**config.mk**
```make
export PLATFORM = asap7
export DESIGN_NAME = fetch_buffer_stage
export DESIGN_NICKNAME = d
export VERILOG_FILES = /design/src/rtl/fetch_buffer_stage.sv
export SDC_FILE = /design/constraint.sdc
export NUM_CORES = 1
export LEC_CHECK = 0
export BUFFER_PORTS_ARGS = -buffer_cell BUFx2_ASAP7_75t_R
export CORE_MARGIN = 1.5
export CORE_UTILIZATION = 45
export CORNER = TC
export CTS_CLUSTER_DIAMETER = 25
export DETAILED_ROUTE_END_ITERATION = 7
export PLACE_DENSITY = 0.63
export SYNTH_ARGS = -nofsm -noshare
export SYNTH_HDL_FRONTEND = slang
export SYNTH_SLANG_ARGS = --single-unit
```
**constraint.sdc**
```tcl
# times in ps, capacitances in fF
create_clock -name clk -period 720 [get_ports clk]
set_input_delay 144 -clock clk [delete_from_list [all_inputs] [get_ports clk]]
set_output_delay 144 -clock clk [all_outputs]
set_load 0.5 [all_outputs]
```
**src/rtl/fetch_buffer_stage.sv**
```systemverilog
// fetch_buffer_stage
//   Pipelined instruction-fetch stage. It generates PCs and issues in-order
//   imem requests, with up to MAX_OUTSTANDING accesses in flight. Responses
//   are buffered in a DEPTH-entry queue, which feeds Decode over a
//   valid/ready handshake. An Execute redirect (PCSrcE) flushes the queue and
//   discards every response still owed for wrong-path requests.
// Ports
//   clk, rst_n                 clock (rising edge), async active-low reset
//   PCSrcE, PCTargetE          redirect request and target from Execute
//   imem_req, imem_addr        fetch request and address (= PC)
//   imem_gnt                   request accepted when imem_req & imem_gnt
//   imem_rvalid, imem_rdata    in-order instruction response
//   valid_D, ready_D           Decode handshake
//   InsD, PC_D, PC_4D          queue head: instruction, its PC, PC + 4
module fetch_buffer_stage #(
  parameter int unsigned           ADDR_WIDTH      = 32,
  parameter int unsigned           DATA_WIDTH      = 32,
  parameter int unsigned           DEPTH           = 4,
  parameter int unsigned           MAX_OUTSTANDING = 2,
  parameter logic [ADDR_WIDTH-1:0] RESET_PC        = '0
) (
  input  logic                  clk,
  input  logic                  rst_n,
  input  logic                  PCSrcE,
  input  logic [ADDR_WIDTH-1:0] PCTargetE,
  output logic                  imem_req,
  output logic [ADDR_WIDTH-1:0] imem_addr,
  input  logic                  imem_gnt,
  input  logic                  imem_rvalid,
  input  logic [DATA_WIDTH-1:0] imem_rdata,
  output logic                  valid_D,
  input  logic                  ready_D,
  output logic [DATA_WIDTH-1:0] InsD,
  output logic [ADDR_WIDTH-1:0] PC_D,
  output logic [ADDR_WIDTH-1:0] PC_4D
);

  localparam int unsigned QAW    = $clog2(DEPTH);
  localparam int unsigned QCW    = $clog2(DEPTH + 1);
  localparam int unsigned OAW    = (MAX_OUTSTANDING > 1) ? $clog2(MAX_OUTSTANDING) : 1;
  localparam int unsigned OCW    = $clog2(MAX_OUTSTANDING + 1);
  localparam int unsigned SW     = ((QCW > OCW) ? QCW : OCW) + 1;
  localparam int unsigned OSLOTS = 1 << OAW;

  logic [ADDR_WIDTH-1:0] pc_q, pc_d;
  logic [ADDR_WIDTH-1:0] af_addr_q [OSLOTS];
  logic [OAW-1:0]        af_wr_q, af_rd_q;
  logic [OCW-1:0]        inflight_q, inflight_d;
  logic [OCW-1:0]        discard_q, discard_d;
  logic [DATA_WIDTH-1:0] q_ins_q [DEPTH];
  logic [ADDR_WIDTH-1:0] q_pc_q  [DEPTH];
  logic [QAW-1:0]        q_wr_q, q_rd_q;
  logic [QCW-1:0]        count_q, count_d;

  logic [SW-1:0] credit_use;
  logic          issue, rsp, rsp_keep, pop;

  always_comb begin
    // Queued entries plus owed responses may never exceed DEPTH, so every
    // response always has a queue slot waiting for it.
    credit_use = SW'(count_q) + SW'(inflight_q);
    imem_req   = rst_n & ~PCSrcE & (inflight_q < OCW'(MAX_OUTSTANDING)) &
                 (credit_use < SW'(DEPTH));
    imem_addr  = pc_q;
    issue      = imem_req & imem_gnt;
    rsp        = imem_rvalid & (inflight_q != '0);
    rsp_keep   = rsp & ~PCSrcE & (discard_q == '0);
    valid_D    = (count_q != '0);
    pop        = valid_D & ready_D & ~PCSrcE;

    InsD  = valid_D ? q_ins_q[q_rd_q] : '0;
    PC_D  = valid_D ? q_pc_q[q_rd_q] : '0;
    PC_4D = valid_D ? (q_pc_q[q_rd_q] + ADDR_WIDTH'(4)) : '0;

    pc_d = pc_q;
    if (PCSrcE) begin
      pc_d = PCTargetE;
    end else if (issue) begin
      pc_d = pc_q + ADDR_WIDTH'(4);
    end

    inflight_d = inflight_q + OCW'(issue) - OCW'(rsp);

    // On redirect every response still owed after this cycle is wrong-path;
    // no request is issued in a redirect cycle, so that is inflight minus
    // the response consumed now.
    discard_d = discard_q;
    if (PCSrcE) begin
      discard_d = inflight_q - OCW'(rsp);
    end else if (rsp && (discard_q != '0)) begin
      discard_d = discard_q - OCW'(1);
    end

    count_d = PCSrcE ? '0 : (count_q + QCW'(rsp_keep) - QCW'(pop));
  end

  always_ff @(posedge clk or negedge rst_n) begin
    if (!rst_n) begin
      pc_q       <= RESET_PC;
      af_wr_q    <= '0;
      af_rd_q    <= '0;
      inflight_q <= '0;
      discard_q  <= '0;
      q_wr_q     <= '0;
      q_rd_q     <= '0;
      count_q    <= '0;
      for (int unsigned i = 0; i < OSLOTS; i++) af_addr_q[i] <= '0;
      for (int unsigned i = 0; i < DEPTH; i++) begin
        q_ins_q[i] <= '0;
        q_pc_q[i]  <= '0;
      end
    end else begin
      pc_q       <= pc_d;
      inflight_q <= inflight_d;
      discard_q  <= discard_d;
      count_q    <= count_d;
      if (issue) begin
        af_addr_q[af_wr_q] <= pc_q;
        af_wr_q            <= af_wr_q + OAW'(1);
      end
      if (rsp) af_rd_q <= af_rd_q + OAW'(1);
      if (PCSrcE) begin
        q_wr_q <= '0;
        q_rd_q <= '0;
      end else begin
        if (rsp_keep) begin
          q_ins_q[q_wr_q] <= imem_rdata;
          q_pc_q[q_wr_q]  <= af_addr_q[af_rd_q];
          q_wr_q          <= q_wr_q + QAW'(1);
        end
        if (pop) q_rd_q <= q_rd_q + QAW'(1);
      end
    end
  end

  // A response with nothing outstanding is ignored by the logic above.
  a_rvalid_owed: assert property (@(posedge clk) disable iff (!rst_n)
    imem_rvalid |-> (inflight_q != '0));

endmodule

```
**asap7_excerpts/config.mk**
```make
# From asap7/config.mk (excerpt)
# The design's config.mk overrides what is set with ?=.
export DONT_USE_CELLS          = *x1p*_ASAP7* *xp*_ASAP7*
export DONT_USE_CELLS          += SDF* ICG*
export IO_PLACER_H             ?= M4
export IO_PLACER_V             ?= M5
export MIN_ROUTING_LAYER       ?= M2
export MIN_CLK_ROUTING_LAYER   ?= M4
export MAX_ROUTING_LAYER       ?= M7
```
**asap7_excerpts/tech.lef**
```lef
# From asap7/lef/asap7_tech_1x_201209.lef (excerpt)
LAYER M1
  TYPE ROUTING ;
  DIRECTION VERTICAL ;
  PITCH 0.036 ;
  WIDTH 0.018 ;
END M1
LAYER M2
  TYPE ROUTING ;
  DIRECTION HORIZONTAL ;
  WIDTH 0.018 ;
  PITCH 0.045 0.036 ;
END M2
LAYER M3
  TYPE ROUTING ;
  DIRECTION VERTICAL ;
  PITCH 0.036 ;
  WIDTH 0.018 ;
END M3
LAYER M4
  TYPE ROUTING ;
  DIRECTION HORIZONTAL ;
  PITCH 0.048 ;
  WIDTH 0.024 ;
END M4
LAYER M5
  TYPE ROUTING ;
  DIRECTION VERTICAL ;
  PITCH 0.048 ;
  WIDTH 0.024 ;
END M5
LAYER M6
  TYPE ROUTING ;
  DIRECTION HORIZONTAL ;
  PITCH 0.064 ;
  WIDTH 0.032 ;
END M6
LAYER M7
  TYPE ROUTING ;
  DIRECTION VERTICAL ;
  PITCH 0.064 ;
  WIDTH 0.032 ;
  TYPE ROUTING ;
  DIRECTION VERTICAL ;
END M7
# From asap7/lef/asap7sc7p5t_28_R_1x_220121a.lef (excerpt)
SITE asap7sc7p5t
  CLASS CORE ;
  SIZE 0.054 BY 0.270 ;
END asap7sc7p5t
```
**asap7_excerpts/setRC.tcl**
```tcl
# From asap7/setRC.tcl (excerpt)
# Resistance in kohm and capacitance in fF, per um of wire. Final timing uses extracted values instead.
set_layer_rc -layer M2 -resistance 4.62311E-02 -capacitance 1.84542E-01
set_layer_rc -layer M3 -resistance 3.63251E-02 -capacitance 1.53955E-01
set_layer_rc -layer M4 -resistance 2.03083E-02 -capacitance 1.89434E-01
set_layer_rc -layer M5 -resistance 1.93005E-02 -capacitance 1.71593E-01
set_layer_rc -layer M6 -resistance 1.18619E-02 -capacitance 1.76146E-01
set_layer_rc -layer M7 -resistance 1.25311E-02 -capacitance 1.47030E-01
set_wire_rc -signal -resistance 3.23151E-02 -capacitance 1.73323E-01
set_wire_rc -clock -resistance 5.13971E-02 -capacitance 1.44549E-01
```
**asap7_excerpts/cells.lib**
```liberty
/* Parts of the Liberty data used for synthesis and timing (excerpt, values as in the source).
   Cells: for some kinds of gate, the type with the most total area after synthesis of run 1. Some
   cells of the worst setup path after synthesis of run 1 are included. Delay tables are given for
   some arcs of that path. All files have the units and conditions of the first. Other cells,
   attributes and tables are omitted. */
/* asap7/lib/NLDM/asap7sc7p5t_AO_RVT_TT_nldm_211120.lib.gz */
library (asap7sc7p5t_AO_RVT_TT_nldm_211120) {
  delay_model : table_lookup;
  capacitive_load_unit (1,ff);
  leakage_power_unit : "1pW";
  time_unit : "1ps";
  voltage_unit : "1V";
  input_threshold_pct_fall : 50;
  input_threshold_pct_rise : 50;
  nom_temperature : 25;
  nom_voltage : 0.7;
  output_threshold_pct_fall : 50;
  output_threshold_pct_rise : 50;
  slew_lower_threshold_pct_fall : 10;
  slew_lower_threshold_pct_rise : 10;
  slew_upper_threshold_pct_fall : 90;
  slew_upper_threshold_pct_rise : 90;
  operating_conditions (PVT_0P7V_25C) {
    process : 1;
    temperature : 25;
    voltage : 0.7;
  }
  cell (AO21x1_ASAP7_75t_R) {
    area : 0.08748;
    leakage_power () {
      value : 121.333;
    }
    pin (Y) {
      direction : output;
      function : "(A1 * A2) + (B)";
      max_capacitance : 46.08;
    }
    pin (A1) {
      direction : input;
      capacitance : 0.556025;
      rise_capacitance : 0.556025;
      fall_capacitance : 0.547479;
    }
    pin (A2) {
      direction : input;
      capacitance : 0.57002;
      rise_capacitance : 0.57002;
      fall_capacitance : 0.56961;
    }
    pin (B) {
      direction : input;
      capacitance : 0.570737;
      rise_capacitance : 0.56451;
      fall_capacitance : 0.570737;
    }
  }
}
/* asap7/lib/NLDM/asap7sc7p5t_INVBUF_RVT_TT_nldm_220122.lib.gz */
library (asap7sc7p5t_INVBUF_RVT_TT_nldm_211120) {
  lu_table_template (delay_template_7x7_x1) {
    variable_1 : input_net_transition;
    variable_2 : total_output_net_capacitance;
  }
  cell (BUFx6f_ASAP7_75t_R) {
    area : 0.1458;
    pin (Y) {
      direction : output;
      function : "A";
      max_capacitance : 184.32;
      timing () {
        related_pin : "A";
        timing_sense : positive_unate;
        timing_type : combinational;
        cell_fall (delay_template_7x7_x1) {
          index_1 ("5, 10, 20, 40, 80, 160, 320");
          index_2 ("2.88, 5.76, 11.52, 23.04, 46.08, 92.16, 184.32");
          values ( \
            "15.8558, 18.1043, 21.8641, 28.5753, 41.4033, 66.7055, 117.228", \
            "17.6858, 19.9362, 23.7036, 30.4251, 43.2495, 68.5685, 119.083", \
            "21.2604, 23.4789, 27.2467, 33.9522, 46.7578, 72.028, 122.543", \
            "27.2737, 29.6023, 33.501, 40.2615, 53.0502, 78.4474, 128.971", \
            "35.5785, 38.1133, 42.1747, 49.1103, 61.9839, 87.2891, 137.748", \
            "46.8189, 49.6562, 54.0969, 61.3466, 74.2953, 99.6163, 150.213", \
            "62.2754, 65.5446, 70.569, 78.3292, 91.6669, 116.761, 167" \
          );
        }
      }
    }
    pin (A) {
      direction : input;
      capacitance : 1.20287;
      rise_capacitance : 1.20169;
      fall_capacitance : 1.20287;
    }
  }
}
/* asap7/lib/NLDM/asap7sc7p5t_SEQ_RVT_TT_nldm_220123.lib */
library (asap7sc7p5t_SEQ_RVT_TT_nldm_220123) {
  cell (DFFASRHQNx1_ASAP7_75t_R) {
    area : 0.37908;
    leakage_power () {
      value : 288.555;
    }
    pin (QN) {
      direction : output;
      function : "IQN";
      max_capacitance : 46.08;
    }
    pin (CLK) {
      direction : input;
      capacitance : 0.462899;
      rise_capacitance : 0.462899;
      fall_capacitance : 0.461096;
    }
    pin (D) {
      direction : input;
      capacitance : 0.561679;
      rise_capacitance : 0.561679;
      fall_capacitance : 0.558755;
    }
    pin (RESETN) {
      direction : input;
      capacitance : 0.73979;
      rise_capacitance : 0.73979;
      fall_capacitance : 0.737324;
    }
    pin (SETN) {
      direction : input;
      capacitance : 1.07945;
      rise_capacitance : 1.07724;
      fall_capacitance : 1.07945;
    }
    ff (IQN,IQNN) {
      clear : "!SETN";
      clocked_on : "CLK";
      next_state : "!D";
      preset : "!RESETN";
    }
  }
}
/* asap7/lib/NLDM/asap7sc7p5t_SIMPLE_RVT_TT_nldm_211120.lib.gz */
library (asap7sc7p5t_SIMPLE_RVT_TT_nldm_211120) {
  lu_table_template (delay_template_7x7_x1) {
    variable_1 : input_net_transition;
    variable_2 : total_output_net_capacitance;
  }
  cell (NAND2x1_ASAP7_75t_R) {
    area : 0.08748;
    leakage_power () {
      value : 91.2355;
    }
    pin (Y) {
      direction : output;
      function : "(!A) + (!B)";
      max_capacitance : 46.08;
      timing () {
        related_pin : "A";
        timing_sense : negative_unate;
        timing_type : combinational;
        cell_rise (delay_template_7x7_x1) {
          index_1 ("5, 10, 20, 40, 80, 160, 320");
          index_2 ("0.72, 1.44, 2.88, 5.76, 11.52, 23.04, 46.08");
          values ( \
            "10.3771, 13.3413, 19.1228, 30.5845, 53.379, 98.8811, 189.833", \
            "12.0925, 15.154, 20.9162, 32.3863, 55.2153, 100.62, 191.583", \
            "15.7507, 18.7545, 24.5881, 36.0576, 58.8838, 104.254, 195.214", \
            "21.3315, 25.3203, 32.1452, 43.7216, 66.2966, 111.945, 202.613", \
            "29.1912, 34.8475, 43.9521, 58.3469, 81.6269, 126.7, 217.199", \
            "40.4332, 48.1528, 60.5689, 80.4883, 110.823, 157.212, 247.532", \
            "57.4361, 67.6185, 84.5849, 111.54, 153.242, 214.379, 309.309" \
          );
        }
      }
    }
    pin (A) {
      direction : input;
      capacitance : 0.990183;
      rise_capacitance : 0.990183;
      fall_capacitance : 0.953971;
    }
    pin (B) {
      direction : input;
      capacitance : 0.990331;
      rise_capacitance : 0.988843;
      fall_capacitance : 0.990331;
    }
  }
  cell (NOR2x1_ASAP7_75t_R) {
    area : 0.08748;
    leakage_power () {
      value : 82.0628;
    }
    pin (Y) {
      direction : output;
      function : "(!A * !B)";
      max_capacitance : 46.08;
    }
    pin (A) {
      direction : input;
      capacitance : 1.00136;
      rise_capacitance : 0.963743;
      fall_capacitance : 1.00136;
    }
    pin (B) {
      direction : input;
      capacitance : 1.01718;
      rise_capacitance : 1.01718;
      fall_capacitance : 1.01471;
    }
  }
}
```
Yosys cells after proc, flatten, opt, wreduce, memory -nomap -nowiden
Index checks and enable logic that the tools add are counted.
- bits in registers: 365
- bits of input ports: 70
- output and inout bits: 130
- logic and storage cells: 93
- add/subtract/negate cells: 13
- $lt $le $gt $ge: 8
- mux-type cells: 28
- bitwise operators: 14
- reduce and logical (&&, ||, !) cells: 12
- operators with widths (operator ; count):
    32-bit 2-to-1 mux ; 14
    128-bit bitwise mux ; 2
    32-bit binary-select mux with 2-bit select ; 2
    32-bit by 3-bit adder with 32-bit output, second input constant ; 2
    64-bit bitwise mux ; 1
    32-bit demux with 2-bit select ; 1
    32-bit demux with 1-bit select ; 1
    2-bit 2-to-1 mux ; 6
    2-bit nonzero test ; 6
    1-bit AND ; 9
    3-bit >= comparator, second input constant ; 2
    2-bit NOT with 3-bit output ; 2
    2-bit by 1-bit adder with 2-bit output, second input constant ; 2
    3-bit by 2-bit adder with 4-bit output ; 1
    2-bit >= comparator, second input constant ; 2
    4-bit by 3-bit less-than comparator with 1-bit output, second input constant ; 1
    1-bit NOT with 2-bit output ; 2
    2-bit by 1-bit subtractor with 2-bit output ; 2
    3-bit by 1-bit adder with 3-bit output ; 1
    1-bit logical AND ; 3
    3-bit by 1-bit less-than comparator with 1-bit output, second input constant ; 1
    3-bit 2-to-1 mux ; 1
    3-bit nonzero test ; 1
    3-bit by 1-bit subtractor with 3-bit output ; 1
    8 further kinds ; 9

Depth between registers and ports, before layout
Gate-level depths: netlist of run 1.
- word-level depth: 7
- gate-level depth with buffers: 11
- depth with buffers taken out: 9

Worst setup path after synthesis of run 1
Ideal clock, no wire load.
- path kind: register to output
- start: reg q_rd_q[0]
- end: out PC_4D[29]
- arrival time: 353.2 ps
- required time: 576.0 ps
- setup slack: 222.8 ps
- stages on the path, launching flop included: 12
- buffers on the path: 4
- path through: DFFASRHQNx1 > BUFx6f > NAND2x1 > OA211x2 > OA222x2 > BUFx3 > AND4x1 > BUFx4f > AND3x2 > BUFx6f > AO21x1 > AND3x2
- word-level cells in the longest chain between the ends: 6
- ends and longest elaborated chain (what ; RTL line ; source):
    from (decl) ; 52 ; logic [QAW-1:0] q_wr_q, q_rd_q;
    from (signal assigned) ; 131 ; if (pop) q_rd_q <= q_rd_q + QAW'(1);
    2-bit NOT with 3-bit output (implied by the code) ; 73 ; PC_4D = valid_D ? (q_pc_q[q_rd_q] + ADDR_WIDTH'(4)) : '0;
    32-bit binary-select mux with 2-bit select ; 73 ;
    32-bit 2-to-1 mux (implied by the code) (2 in a row) ; 73 ;
    32-bit by 3-bit adder with 32-bit output ; 73 ;
    32-bit 2-to-1 mux ; 73 ;
    to (decl) ; 35 ; output logic [ADDR_WIDTH-1:0] PC_4D
Every way passes these cells. The select of a mux whose other input is x is not followed.

Worst setup path after layout of run 1
- start: reg q_rd_q[0]
- end: out PC_4D[31]
Same word-level chain as after synthesis.

The excerpt's cells in the synthesized netlist of run 1
- cells by type (library cell ; count ; area (um^2)):
    DFFASRHQNx1 ; 365 ; 138.364
    AO21x1 ; 317 ; 27.731
    NOR2x1 ; 272 ; 23.795
    NAND2x1 ; 198 ; 17.321
    BUFx6f ; 4 ; 0.583
    other types (33) ; 892 ; 79.038
    total ; 2048 ; 286.832

Slew, load and delay along the worst setup path after synthesis of run 1
Ideal clock, no wire load.
- path kind: register to output
- clock arrival at the launching flip-flop: 0.0 ps
- arcs (library cell ; pins ; edges ; input slew (ps) ; output load (fF) ; arc delay (ps)):
    DFFASRHQNx1 ; CLK->QN ; rise->fall ; 0.0 ; 2.46 ; 62.9
    BUFx6f ; A->Y ; fall->fall ; 35.1 ; 9.05 ; 30.3
    NAND2x1 ; A->Y ; fall->rise ; 15.7 ; 0.39 ; 12.8
    OA211x2 ; B->Y ; rise->rise ; 14.3 ; 1.04 ; 28.0
    OA222x2 ; C2->Y ; rise->rise ; 12.9 ; 0.63 ; 34.0
    BUFx3 ; A->Y ; rise->rise ; 12.2 ; 5.47 ; 24.0
    AND4x1 ; A->Y ; rise->rise ; 20.2 ; 1.00 ; 31.9
    BUFx4f ; A->Y ; rise->rise ; 17.2 ; 7.39 ; 25.5
    AND3x2 ; A->Y ; rise->rise ; 20.3 ; 2.60 ; 34.5
    BUFx6f ; A->Y ; rise->rise ; 19.8 ; 8.18 ; 23.9
    AO21x1 ; A1->Y ; rise->rise ; 16.4 ; 0.58 ; 18.6
    AND3x2 ; C->Y ; rise->rise ; 10.2 ; 0.50 ; 26.7
- arrival time: 353.2 ps
- required time: 576.0 ps
- setup slack: 222.8 ps

==> results by stage, run 1 <==
Run status:
- The flow ran to the end, but the final reports show violations.
- The final reports fail on slew limit, setup timing.

Clocking:
- The latest clock arrival within the worst-skew pair is 93 ps.
- The CTS H-tree depth is 1.
- The number of clock buffers inserted by TritonCTS is 21.
- After clock tree synthesis, the clock-pin slew on the worst setup and hold paths is 17 ps.
- The buffer cell driving the clock tree root is BUFx8_ASAP7_75t_R.
- The CTS tree is done.
- The count of clock tree sinks is 365.
- The number of hold buffers added after cts is 0.
- The longest clock path from root to sink contains 3 buffers.

Routing:
- The routed layout has 19900 vias.
- The post-detailed-route wirelength per cell is 2.26 um.
- The post-detailed-route via-to-cell ratio is 7.20.
- Detailed routing placed a total of 603 um of wire on M4.
- The wire length on M2 is 2.56 mm.
- After detailed routing, the number of remaining DRC violations is 0.
- The iteration-0 DRC count of the detailed router is 517.
- The remaining antenna violation count after routing is 0.
- The total wire length after detailed routing is 6.25 mm.
- Before antenna repair, the detailed router went through 4 iterations.
- The length of routed M3 wiring is 2.95 mm.

Final layout:
- Compared with the post-synthesis result, the final layout area differs by 13.1%.
- Leaving out fill and tap cells, the most frequent cells in the layout are DFFASRHQNx1_ASAP7_75t_R (365), TIEHIx1_ASAP7_75t_R (365), AO21x1_ASAP7_75t_R (317).
- Registers take 138 um^2.
- The repair_antennas step left the layout with diodes totalling 0.
- The number of nets in the layout is 2585.
- The fraction of layout instances using a drive strength above 1 is 0.263.
- The multi-input combinational cells in the finished layout cover a total of 129 um^2.
- The total of fill cells in the finished design is 3332.

Logic synthesis:
- In this run the mean area of a mapped cell was 0.140 um^2.
- The area share of the largest cell type after synthesis is 0.482.
- After synthesis, the cell types taking the most area are DFFASRHQNx1_ASAP7_75t_R (48%), AO21x1_ASAP7_75t_R (9.7%), NOR2x1_ASAP7_75t_R (8.3%), NAND2x1_ASAP7_75t_R (6.0%), OA21x2_ASAP7_75t_R (4.9%).
- The summed instance area of the synthesized netlist is 287 um^2.
- The synthesized design spends more area on one cell type than any other, namely DFFASRHQNx1_ASAP7_75t_R.
- Of the total synthesized cell area, the portion taken by full adders, half adders and majority gates is 0.000712.
- The share of synthesized cell area in and, or, nand and nor gates is 0.211.
- The synthesis warning total is 1.
- The xor and xnor fraction of the mapped netlist area is 0.0123.
- The number of distinct library cells after synthesis is 38.
- Counting flops and latches in the post-synthesis netlist gives 365.
- The sequential share of the synthesized area is 0.482.
- Counting every instance in the synthesized netlist gives 2048.
- The main combinational cell family by area after synthesis is compound AO/OA/AOI/OAI gates.
- The compound-cell area share of the yosys netlist was 0.224.

Power:
- The share of total power dissipated in sequential elements is 0.369.
- The static leakage is 0.237 uW.
- The design draws 2530 uW.
- The areal power density over the cells is 7800 nW/um^2.
- VDD sags by at most 0.00269 V.
- The switching power as a share of total power is 0.353.
- The clock group share of total power is 0.175.
- The internal power is 1640 uW.
- The combinational fraction of design power is 0.455.
- The analysis attributes to net switching a power of 892 uW.

Floorplanning:
- The die is 28.2 um tall.
- The die width is 28.2 um.
- The placement row count is 93.
- The floorplan core area is 633 um^2.
- The starting utilization of the core area is 0.453.
- The floorplan step defined a die boundary enclosing 798 um^2.
- In this run the count of I/O pins placed on the die edge is 200.

Global routing:
- The wire length of the first global-routing pass is 9.65 mm.
- The total overflow left after global routing is 0.
- In the global route stage, overall resource usage came out at 0.0914.
- Entering global routing, the biggest net connects 125 pins.
- The number of global-route vias before repair is 17500.

Critical path:
- The critical path runs through a total of 9 cells.
- The critical path's top delay family is simple AND/OR/NAND/NOR gates.
- The worst register-to-register path ends at af_addr_q[42].
- The type of element launching the critical path is a register.
- The arrival time at the worst endpoint is 588 ps.
- The worst setup path is captured at an output port.
- The worst setup path startpoint is q_rd_q[0].
- In this run the critical register-to-register path is launched from inflight_q[0].
- The largest fanout of any net on the critical path is 90.
- The worst setup slack for register-to-register paths is 228 ps.
- The delay contributed by the slowest stage of the critical path is 77 ps.
- STA puts the critical path data required time at 576 ps.
- The critical path contains buffers and inverters numbering 2 combined.
- The critical path goes through BUFx6f > AND2x2 > AO211x2 > AOI22x1 > AND5x1 > AND3x2 > AND3x1 > NOR3x1 > BUFx2.
- The setup path with the least slack is of type register to output port.
- The library cell contributing the largest single delay on the critical path is DFFASRHQNx1_ASAP7_75t_R.
- The destination of the critical timing path is PC_4D[31].
- For the worst flop-to-flop path, the logic depth is 7.

Timing:
- The worst pin sits at a relative slew slack of -0.0956.
- Adding up every negative setup slack in the final design gives -59.5 ps.
- The number of pins exceeding their max-slew limit in the final report came to 35.
- The slew at the pin closest to its max-slew limit is 351 ps.
- The number of endpoints with negative hold slack in the final report is 0.
- The highest achievable clock rate is 1370 MHz.
- Across the routed clock network, the largest skew measured is 10.9 ps.
- In the post-route analysis, the smallest setup slack over all paths is -12.4 ps.
- The post-route fraction of the period consumed by the critical path is 1.02.
- Setup repair after global routing left no endpoint under its margin.
- The count of final setup violators is 6.
- The final critical-path required period is 732 ps.

Place:
- The final weighted congestion in routability-driven placement is 0.554.
- The detailed-placement wirelength estimate is 4.09 mm.
- The placement-stage worst setup slack is 89.7 ps.
- During placement, the flow inserted port buffers numbering 199.

Run:
- Across the run, the number of max-cap violations was 0.

Min path:
- The worst min-delay path category is primary input to async pin.
## cell usage after synthesis
master                   count
OR4x1_ASAP7_75t_R            9
AOI21x1_ASAP7_75t_R          5
AND3x1_ASAP7_75t_R          26
AND5x1_ASAP7_75t_R           4
BUFx3_ASAP7_75t_R            7
AO32x1_ASAP7_75t_R          17
AOI211x1_ASAP7_75t_R         2
XNOR2x2_ASAP7_75t_R         16
XOR2x2_ASAP7_75t_R           6
BUFx4f_ASAP7_75t_R           3
NOR3x1_ASAP7_75t_R           3
OR5x1_ASAP7_75t_R            2
NOR2x1_ASAP7_75t_R         272
NAND2x1_ASAP7_75t_R        198
AND4x1_ASAP7_75t_R           6
OA211x2_ASAP7_75t_R        111
OR2x2_ASAP7_75t_R           35
AND2x2_ASAP7_75t_R          71
BUFx6f_ASAP7_75t_R           4
AO22x1_ASAP7_75t_R           3
OAI21x1_ASAP7_75t_R         22
BUFx2_ASAP7_75t_R          136
OA222x2_ASAP7_75t_R          4
INVx2_ASAP7_75t_R            1
DFFASRHQNx1_ASAP7_75t_R    365
AO222x2_ASAP7_75t_R          1
NAND3x1_ASAP7_75t_R          1
AND3x2_ASAP7_75t_R           4
INVx1_ASAP7_75t_R          189
TIEHIx1_ASAP7_75t_R          1
FAx1_ASAP7_75t_R             1
AOI22x1_ASAP7_75t_R          2
AO21x1_ASAP7_75t_R         317
OR3x1_ASAP7_75t_R           53
INVx3_ASAP7_75t_R            1
OA21x2_ASAP7_75t_R         138
AO211x2_ASAP7_75t_R          8
AO221x1_ASAP7_75t_R          4
## per-stage QoR
stage / cells / cell area (um^2) / util / hold WS [ps]
after floorplan: 2412 / 303 / - / 69.5
after global placement: 2724 / 316 / 0.499 / 71.5
after detailed placement: 2724 / 316 / 0.499 / 71.3
after CTS: 2761 / 324 / 0.512 / 47.1
after global routing: 2761 / 324 / 0.512 / 46.7
final: 2761 / 324 / 0.512 / 52.0
## per-layer routing
metal	share of wire	vias to the layer above	track usage
M1	-	7331	-
M2	0.41	11300	0.237
M3	0.47	1122	0.178
M4	0.097	124	0.0219
M5	0.021	0	0.0117
M6	0	0	0
M7	0	-	0
## worst min path at each step
| stage | slack (ps) | cells after the start | end |
|---|---|---|---|
| 6_report | 52 | 1 | q_ins_q[92] |
| 3_5_place_dp | 71 | 2 | af_addr_q[40] |
| 3_3_place_gp | 72 | 2 | af_addr_q[54] |
| 4_1_cts | 47 | 1 | q_ins_q[92] |
| 2_1_floorplan | 69 | 2 | q_ins_q[107] |
| 5_1_grt | 47 | 1 | q_ins_q[90] |
## logic make-up (layout without fill, tap and decap cells)
logic type | after synthesis | in the layout
flops | 365 | 365
xor+xnor | 22 | 22
compound gates | 634 | 634
buf+inv | 341 | 457
simple gates | 684 | 684
other cells | 1 | 365
fa+ha+maj | 1 | 1
## repair_timing
action / in CTS / in global routing
endpoints found under the setup margin: 9 / 9
cloned: 0 / 0
setup buffers: 0 / 0
gates resized for setup: 1 / 2
## flip-flops by register name, indices dropped and copies added (netlist names)
signal      cells
af_wr_q         1
af_addr_q      64
q_pc_q        128
inflight_q      2
count_q         3
discard_q       2
imem_addr      32
q_ins_q       128
q_rd_q          2
af_rd_q         1
q_wr_q          2
## power by group through the flow
stage               Combinational [uW]  Sequential [uW]  Clock [uW]
finish                            1150              934         443
global route                      1210              944         466
CTS                               1160              935         449
detailed placement                1150              948           0
global placement                  1150              947           0
floorplan                          935              927           0
## final cells by class
| type | count | share of cell area |
|---|---|---|
| flip-flops and latches | 365 | 0.426 |
| multi-input cells | 1341 | 0.396 |
| repair buffers | 229 | 0.0550 |
| tie cells | 365 | 0.0492 |
| inverters | 191 | 0.0259 |
| clock buffers | 31 | 0.0246 |
| well taps | 233 | 0.0209 |
| clock inverters | 6 | 0.00157 |
No activity file was read; power rests on OpenSTA's default activity.
==> run 2, diff against run 1 <==
==> constraint.sdc (replaced) <==
# times in ps, capacitances in fF
create_clock -name clk -period 950 [get_ports clk]
set_input_delay 190 -clock clk [delete_from_list [all_inputs] [get_ports clk]]
set_output_delay 190 -clock clk [all_outputs]
set_load 0.5 [all_outputs]
==> results by stage, run 2 (synthesis gave the netlist of run 1 again) <==
Timing:
- Dividing the final minimum period by the clock period gives 0.832.
- The tightest slew margin relative to the limit is -0.142.
- Setup repair after global routing left no endpoint under its margin.
- The number of pins exceeding their max-slew limit in the final report is 81.
- The smallest clock period supported by the final layout is computed as 790 ps.
- Setup violations remaining at the end of the flow were counted as 0.
- The worst hold margin is 71.0 ps.
- The largest clock skew in the final design is 11.0 ps.
- The number of endpoints with negative hold slack in the final report came to 0.
- Static timing analysis puts the maximum clock frequency at 1270 MHz.
- The setup TNS is 0 ps.
- The slew at the pin closest to its max-slew limit is 365 ps.
- Setup slack closes at 160 ps.

Clocking:
- The number of clock buffers inserted by TritonCTS is 22.
- The maximum clock insertion buffer count is 3.
- Post-CTS repair changed the size of 0 cells.
- The count of clock tree sinks is 365.
- The buffer cell driving the clock tree root is BUFx8_ASAP7_75t_R.
- The CTS H-tree depth is 1.
- Clock-pin slew was measured on the worst setup and hold paths at 19 ps.
- For the worst-skew pair, the clock arrives at the later sink with an insertion delay of 95 ps.
- The CTS tree is done.
- The post-CTS setup buffer count is 0.
- The number of hold buffers added after cts is 0.

Final layout:
- The layout has 3341 filler cells.
- In the final layout, the multi-input gates occupy 129 um^2.
- Leaving out fill and tap cells, the most frequent cells in the layout are DFFASRHQNx1_ASAP7_75t_R (365), TIEHIx1_ASAP7_75t_R (365), AO21x1_ASAP7_75t_R (317).
- From synthesis to final layout, the design area changed by 13.1%.
- The total area of sequential cells is 138 um^2.
- The largest registers in the layout are q_ins_q x128, q_pc_q x128, af_addr_q x64.
- In the final layout, the share of cells above drive strength 1 is 0.259.
- The number of antenna cells inserted is 0.
- For this run, the post-layout net count is 2574.

Routing:
- The length of routed M3 wiring is 2.97 mm.
- In this run the remaining antenna-violating nets after routing total 0.
- For this run, the detailed router's first-pass iteration total came to 4.
- The routed design uses 600 um of M4 wire.
- In the routed layout, each cell is associated on average with a via count of 7.16.
- In this run the top signal layer used is M5.
- After detailed routing, the average wire length per cell comes to 2.27 um.
- The residual DRC count is 0.
- The total number of vias is 19700.
- In the final routing, the length of wire on M2 measures 2.51 mm.
- The iteration-0 DRC count of the detailed router is 451.
- After detailed routing, the total wire length is 6.24 mm.

Global routing:
- For this run the aggregate overflow at the end of global routing stands at 0.
- The number of global-route vias before repair is 17700.
- Entering global routing, the biggest net connects 162 pins.
- Across every metal layer, demand over resource in global routing totals 0.0919.
- The first global-routing pass estimated 9.72 mm of wire.

Critical path:
- Data arrives at the worst endpoint at 600 ps.
- The worst setup path is launched from a register.
- The critical path required time is 760 ps.
- The critical path class is register to output port.
- The critical path capture point type is an output port.
- The largest fanout of any net on the critical path is 76.

Floorplanning:
- The initial utilization of the core area, before any placement, comes to 0.453.
- The die covers 798 um^2.
- Measured along the y axis, the die boundary spans 28.2 um.
- The die width is 28.2 um.
- 200 I/O pins were placed.
- The floorplan core area is 633 um^2.
- The placement row count is 93.

Min path:
- The path class of the tightest hold or removal check is register to register.

Place:
- The number of buffer cells added on primary ports is 199.
- The final weighted congestion in routability-driven placement is 0.555.
- The placement-stage worst setup slack is 258 ps.
- Detailed placement finished with a half-perimeter wire length of 3.97 mm.

Run status:
- The final reports fail on slew limit.
- The run finished, with violations left.

Power:
- In this run the static leakage power is 0.237 uW.
- The areal power density over the cells is 5940 nW/um^2.
- The worst-case IR drop observed on VDD is 0.00210 V.

Run:
- The tool flagged a number of max-cap violations equal to 0.
==> run 2: path summary, 6_finish.rpt <==
kind	startpoint	end	slack [ps]	cells past startpoint
hold / removal	af_addr_q[36]	af_addr_q[36]	71	2
min in group asynchronous	rst_n	q_ins_q[89]	95	1
setup / recovery	q_rd_q[0]	PC_4D[31]	160	9
setup reg to reg	count_q[1]	count_q[2]	403	9
hold reg to reg	af_addr_q[36]	af_addr_q[36]	71	2
max in group asynchronous	rst_n	imem_addr[26]	614	3
==> run 2: stage by stage <==
step	std cells	util	cell area [um^2]	power, uW
2_1_floorplan	2412	-	303	1410
3_3_place_gp	2712	0.498	315	1580
3_5_place_dp	2712	0.498	315	1590
4_1_cts	2750	0.512	324	1940
5_1_grt	2750	0.512	324	2000
6_report	2750	0.512	324	1930
==> run 2: routing by layer <==
layer / GRT usage / vias up
M2: 0.235 / 11100
M7: 0 / -
M6: 0 / 0
M4: 0.0195 / 141
M3: 0.181 / 1090
M5: 0.0144 / 0
M1: - / 7309
==> run 2: report_power, final <==
| part | switching (uW) | internal (uW) | total (uW) |
|---|---|---|---|
| Combinational | 420 | 452 | 873 |
| Clock | 160 | 192 | 352 |
| Sequential | 92.3 | 611 | 703 |
| Total | 672 | 1260 | 1930 |
==> run 2: critical path, cell delays in order (launching register included) <==
cell and delay [ps]:
DFFASRHQNx1_ASAP7_75t_R 66, BUFx6f_ASAP7_75t_R 48, INVx3_ASAP7_75t_R 73, OAI21x1_ASAP7_75t_R 30
AO21x1_ASAP7_75t_R 36, AND4x1_ASAP7_75t_R 76, AND3x2_ASAP7_75t_R 71, AND3x1_ASAP7_75t_R 37
NOR3x1_ASAP7_75t_R 15, BUFx2_ASAP7_75t_R 25
==> run 2: layout make-up <==
cell class,instances,area share
Tie cell,365,0.0492
Clock inverter,4,0.00180
Clock buffer,34,0.0269
Sequential cell,365,0.427
Timing Repair Buffer,217,0.0524
Multi-Input combinational cell,1341,0.396
Tap cell,233,0.0209
Inverter,191,0.0259
==> run 3, diff against run 2 <==
--- a/config.mk
+++ b/config.mk
@@ -5,6 +5,7 @@
 export SDC_FILE = /design/constraint.sdc
 export NUM_CORES = 1
 export LEC_CHECK = 0
+export ABC_AREA = 1
 export BUFFER_PORTS_ARGS = -buffer_cell BUFx2_ASAP7_75t_R
 export CORE_MARGIN = 1.5
 export CORE_UTILIZATION = 45
==> constraint.sdc (replaced) <==
# times in ps, capacitances in fF
create_clock -name clk -period 827 [get_ports clk]
set_input_delay 165.4 -clock clk [delete_from_list [all_inputs] [get_ports clk]]
set_output_delay 165.4 -clock clk [all_outputs]
set_load 0.5 [all_outputs]
==> results by stage, run 3 <==
Timing:
- Clock skew on the completed layout was measured at 10.8 ps.
- Setup repair after global routing left no endpoint under its margin.
- The slew at the pin closest to its max-slew limit is 298 ps.
- The count of final setup violators is 0.
- Dividing the final minimum period by the clock period gives 0.869.
- Summed over all failing endpoints, the final setup total negative slack is 0 ps.
- The worst path in the final design needs a cycle of 719 ps, including I/O delays and setup.
- The tightest slew margin relative to the limit is 0.0674.
- The highest achievable clock rate is 1390 MHz.
- The number of pins exceeding their max-slew limit in the final report was 0.
- The number of endpoints with negative hold slack in the final report is 0.

Logic synthesis:
- The synthesis warning total is 1.
- The average instance area after synthesis is 0.145 um^2.
- The number of different library cells used by synthesis comes to 37.
- Ranked by instance count, the synthesized netlist is headed by DFFASRHQNx1_ASAP7_75t_R (365), NAND2x1_ASAP7_75t_R (353), OA21x2_ASAP7_75t_R (297).
- In the synthesized netlist, the number of instances is 2061.
- The flip-flop cell with the highest count after synthesis is DFFASRHQNx1_ASAP7_75t_R.
- Of the synthesized area, sequential elements account for 0.463.
- Ranked by total cell area, the synthesized netlist is headed by DFFASRHQNx1_ASAP7_75t_R (46%), NAND2x1_ASAP7_75t_R (10%), OA21x2_ASAP7_75t_R (10%), NOR2x1_ASAP7_75t_R (6.6%), AO21x1_ASAP7_75t_R (6.4%).
- The proportion of register bits with asynchronous set or reset after synthesis is 1.00.
- The area share of the largest cell type after synthesis is 0.463.
- The most common cell in the synthesized netlist is DFFASRHQNx1_ASAP7_75t_R.
- The summed instance area of the synthesized netlist is 299 um^2.
- Synthesis inferred 365 register bits.
- The synthesized design spends more area on one cell type than any other, namely DFFASRHQNx1_ASAP7_75t_R.

Routing:
- The total wire length after detailed routing is 6.65 mm.
- In this run, the number of DRC markers left after iteration 0 of detailed routing was 414.
- The first detailed-routing pass ran for 4 iterations.
- Once detail routing completed, the nets flagged for antenna violations numbered 0.
- The post-detailed-route wirelength per cell is 2.39 um.
- The total number of vias is 20200.
- In the routed layout, each cell is associated on average with a via count of 7.29.
- For this run, design rule violations remaining after detail routing come to 0.

Place:
- The number of buffer cells added on primary ports is 199.
- The final weighted congestion in routability-driven placement is 0.548.
- Once detailed placement completed, the half-perimeter wirelength came to 4.30 mm.

Floorplanning:
- The chip height is 28.8 um.
- After floorplanning, the core was sized to cover 652 um^2.
- In this run the core area contains 94 standard-cell rows.
- The number of primary I/O pins is 200.
- In this run the horizontal extent of the chip is 28.8 um.
- The initial utilization of the core area, before any placement, comes to 0.458.
- The floorplan die area is 827 um^2.

Clocking:
- In this run, post-CTS repair resized a total of 0 instances.
- The clock-pin transition on the worst setup and hold timing paths is 16 ps.
- The CTS H-tree depth is 1.
- The latest clock arrival within the worst-skew pair is 97 ps.
- The post-CTS setup buffer count is 0.
- Buffers inserted to repair hold after CTS numbered 0.
- Counting the buffers created by CTS gives 22.
- The maximum clock insertion buffer count is 3.
- The count of clock tree sinks is 365.
- The buffer cell driving the clock tree root is BUFx8_ASAP7_75t_R.
- The CTS tree is done.

Final layout:
- The largest registers in the layout are q_ins_q x128, q_pc_q x128, af_addr_q x64.
- The top cell types in the final layout, fill and taps aside, are DFFASRHQNx1_ASAP7_75t_R (365), TIEHIx1_ASAP7_75t_R (365), NAND2x1_ASAP7_75t_R (353).
- The area added between synthesis and finish is 12.0%.
- The number of antenna cells inserted is 0.
- The utilization after layout is 0.513.
- In the final layout, the share of cells above drive strength 1 is 0.253.
- The number of nets in the layout is 2597.

Power:
- VDD sags by at most 0.00437 V.
- The areal power density over the cells is 7570 nW/um^2.
- The sum of internal, switching and leakage power is 2530 uW.
- The static leakage is 0.246 uW.

Critical path:
- STA classifies the critical path startpoint as a register.
- Of all nets on the critical path, the largest fanout is 130.
- The delay contributed by the slowest stage of the critical path is 98 ps.
- The worst setup path is captured at an output port.
- The critical path is of the register to output port type.
- For the worst setup path, the data arrival time is 554 ps.
- STA puts the critical path data required time at 662 ps.
- The library cell contributing the largest single delay on the critical path is BUFx6f_ASAP7_75t_R.
- The signal on the critical path passes through BUFx6f > OAI21x1 > OAI22x1 > NOR2x1 > NAND2x1 > NOR2x1 > NAND2x1 > INVx1 > AOI21x1 > NOR2x1 > BUFx2.
- The dominant cell type by count on the critical path is NOR2x1_ASAP7_75t_R.

Global routing:
- The first global-routing pass estimated 10.3 mm of wire.
- The total overflow left after global routing is 0.
- The global routing usage summed across all routing layers is 0.0946.
- The number of global-route vias before repair is 18200.
- The pin count of the biggest net entering global routing is 131.

Min path:
- In this run the worst hold path is classified as register to register.

Run:
- The total of max-cap violations is 0.

Run status:
- The flow ran to the end, and the final reports show no timing, DRC or antenna violations.
run 3: final cells by class:
class | count | area (um^2)
fillers | 3426 | 318
multi-input cells | 1429 | 141
flip-flops and latches | 365 | 138
repair buffers | 221 | 17.0
tie cells | 365 | 16.0
clock buffers | 35 | 8.92
well taps | 236 | 6.88
inverters | 122 | 5.51
clock inverters | 5 | 0.481
run 3: stage by stage:
step                      worst slack [ps]  instances  hold WS [ps]  cell area [um^2]
after global placement                 201       2738          69.3               325
after global routing                  84.4       2778          70.4               335
after detailed placement               190       2738          69.3               325
final                                  108       2778          68.9               335
after CTS                              108       2778          69.1               335
after floorplan                        355       2425          67.6               315
run 3: path summary, 6_finish.rpt:
check                      startpoint       endpoint  slack, ps  depth (start not counted)
max                         q_rd_q[0]      PC_4D[27]        108                         11
min reg2reg                q_ins_q[7]     q_ins_q[7]         69                          2
max reg2reg                count_q[2]  af_addr_q[30]        356                          8
min in group asynchronous       rst_n   imem_addr[0]         78                          1
min                        q_ins_q[7]     q_ins_q[7]         69                          2
max in group asynchronous       rst_n    q_ins_q[97]        475                          3
run 3: per-layer routing:
layer  up-vias  track usage  routed length (um)
M7           -            0                   0
M6           0            0                   0
M5           0       0.0165                 181
M4         169       0.0167                 560
M3        1093        0.185                3140
M2       11600        0.246                2760
M1        7338            -                   -
run 3: logic make-up after synthesis:
| family | share of synthesized area |
|---|---|
| AO/OA/AOI/OAI | 0.256 |
| AND/OR/NAND/NOR | 0.207 |
| flip-flops | 0.463 |
| buffers and inverters | 0.0628 |
| XOR/XNOR | 0.0102 |
| adder cells (fa/ha/maj) | 0.000684 |
| other | 0.000146 |
run 3: where the power goes:
part | internal, uW | total, uW | leakage, uW | switching, uW
registers | 706 | 817 | 0.0707 | 110
clock network | 227 | 414 | 0.0143 | 188
logic | 570 | 1300 | 0.161 | 733
run 3: critical path, delay by kind of cell, from the launching register on:
kind	cells	cell delay (ps)
buffers and inverters	3	138
DFF	1	72
AOI/OAI and AO/OA	3	74
and+or+nand+nor	5	142
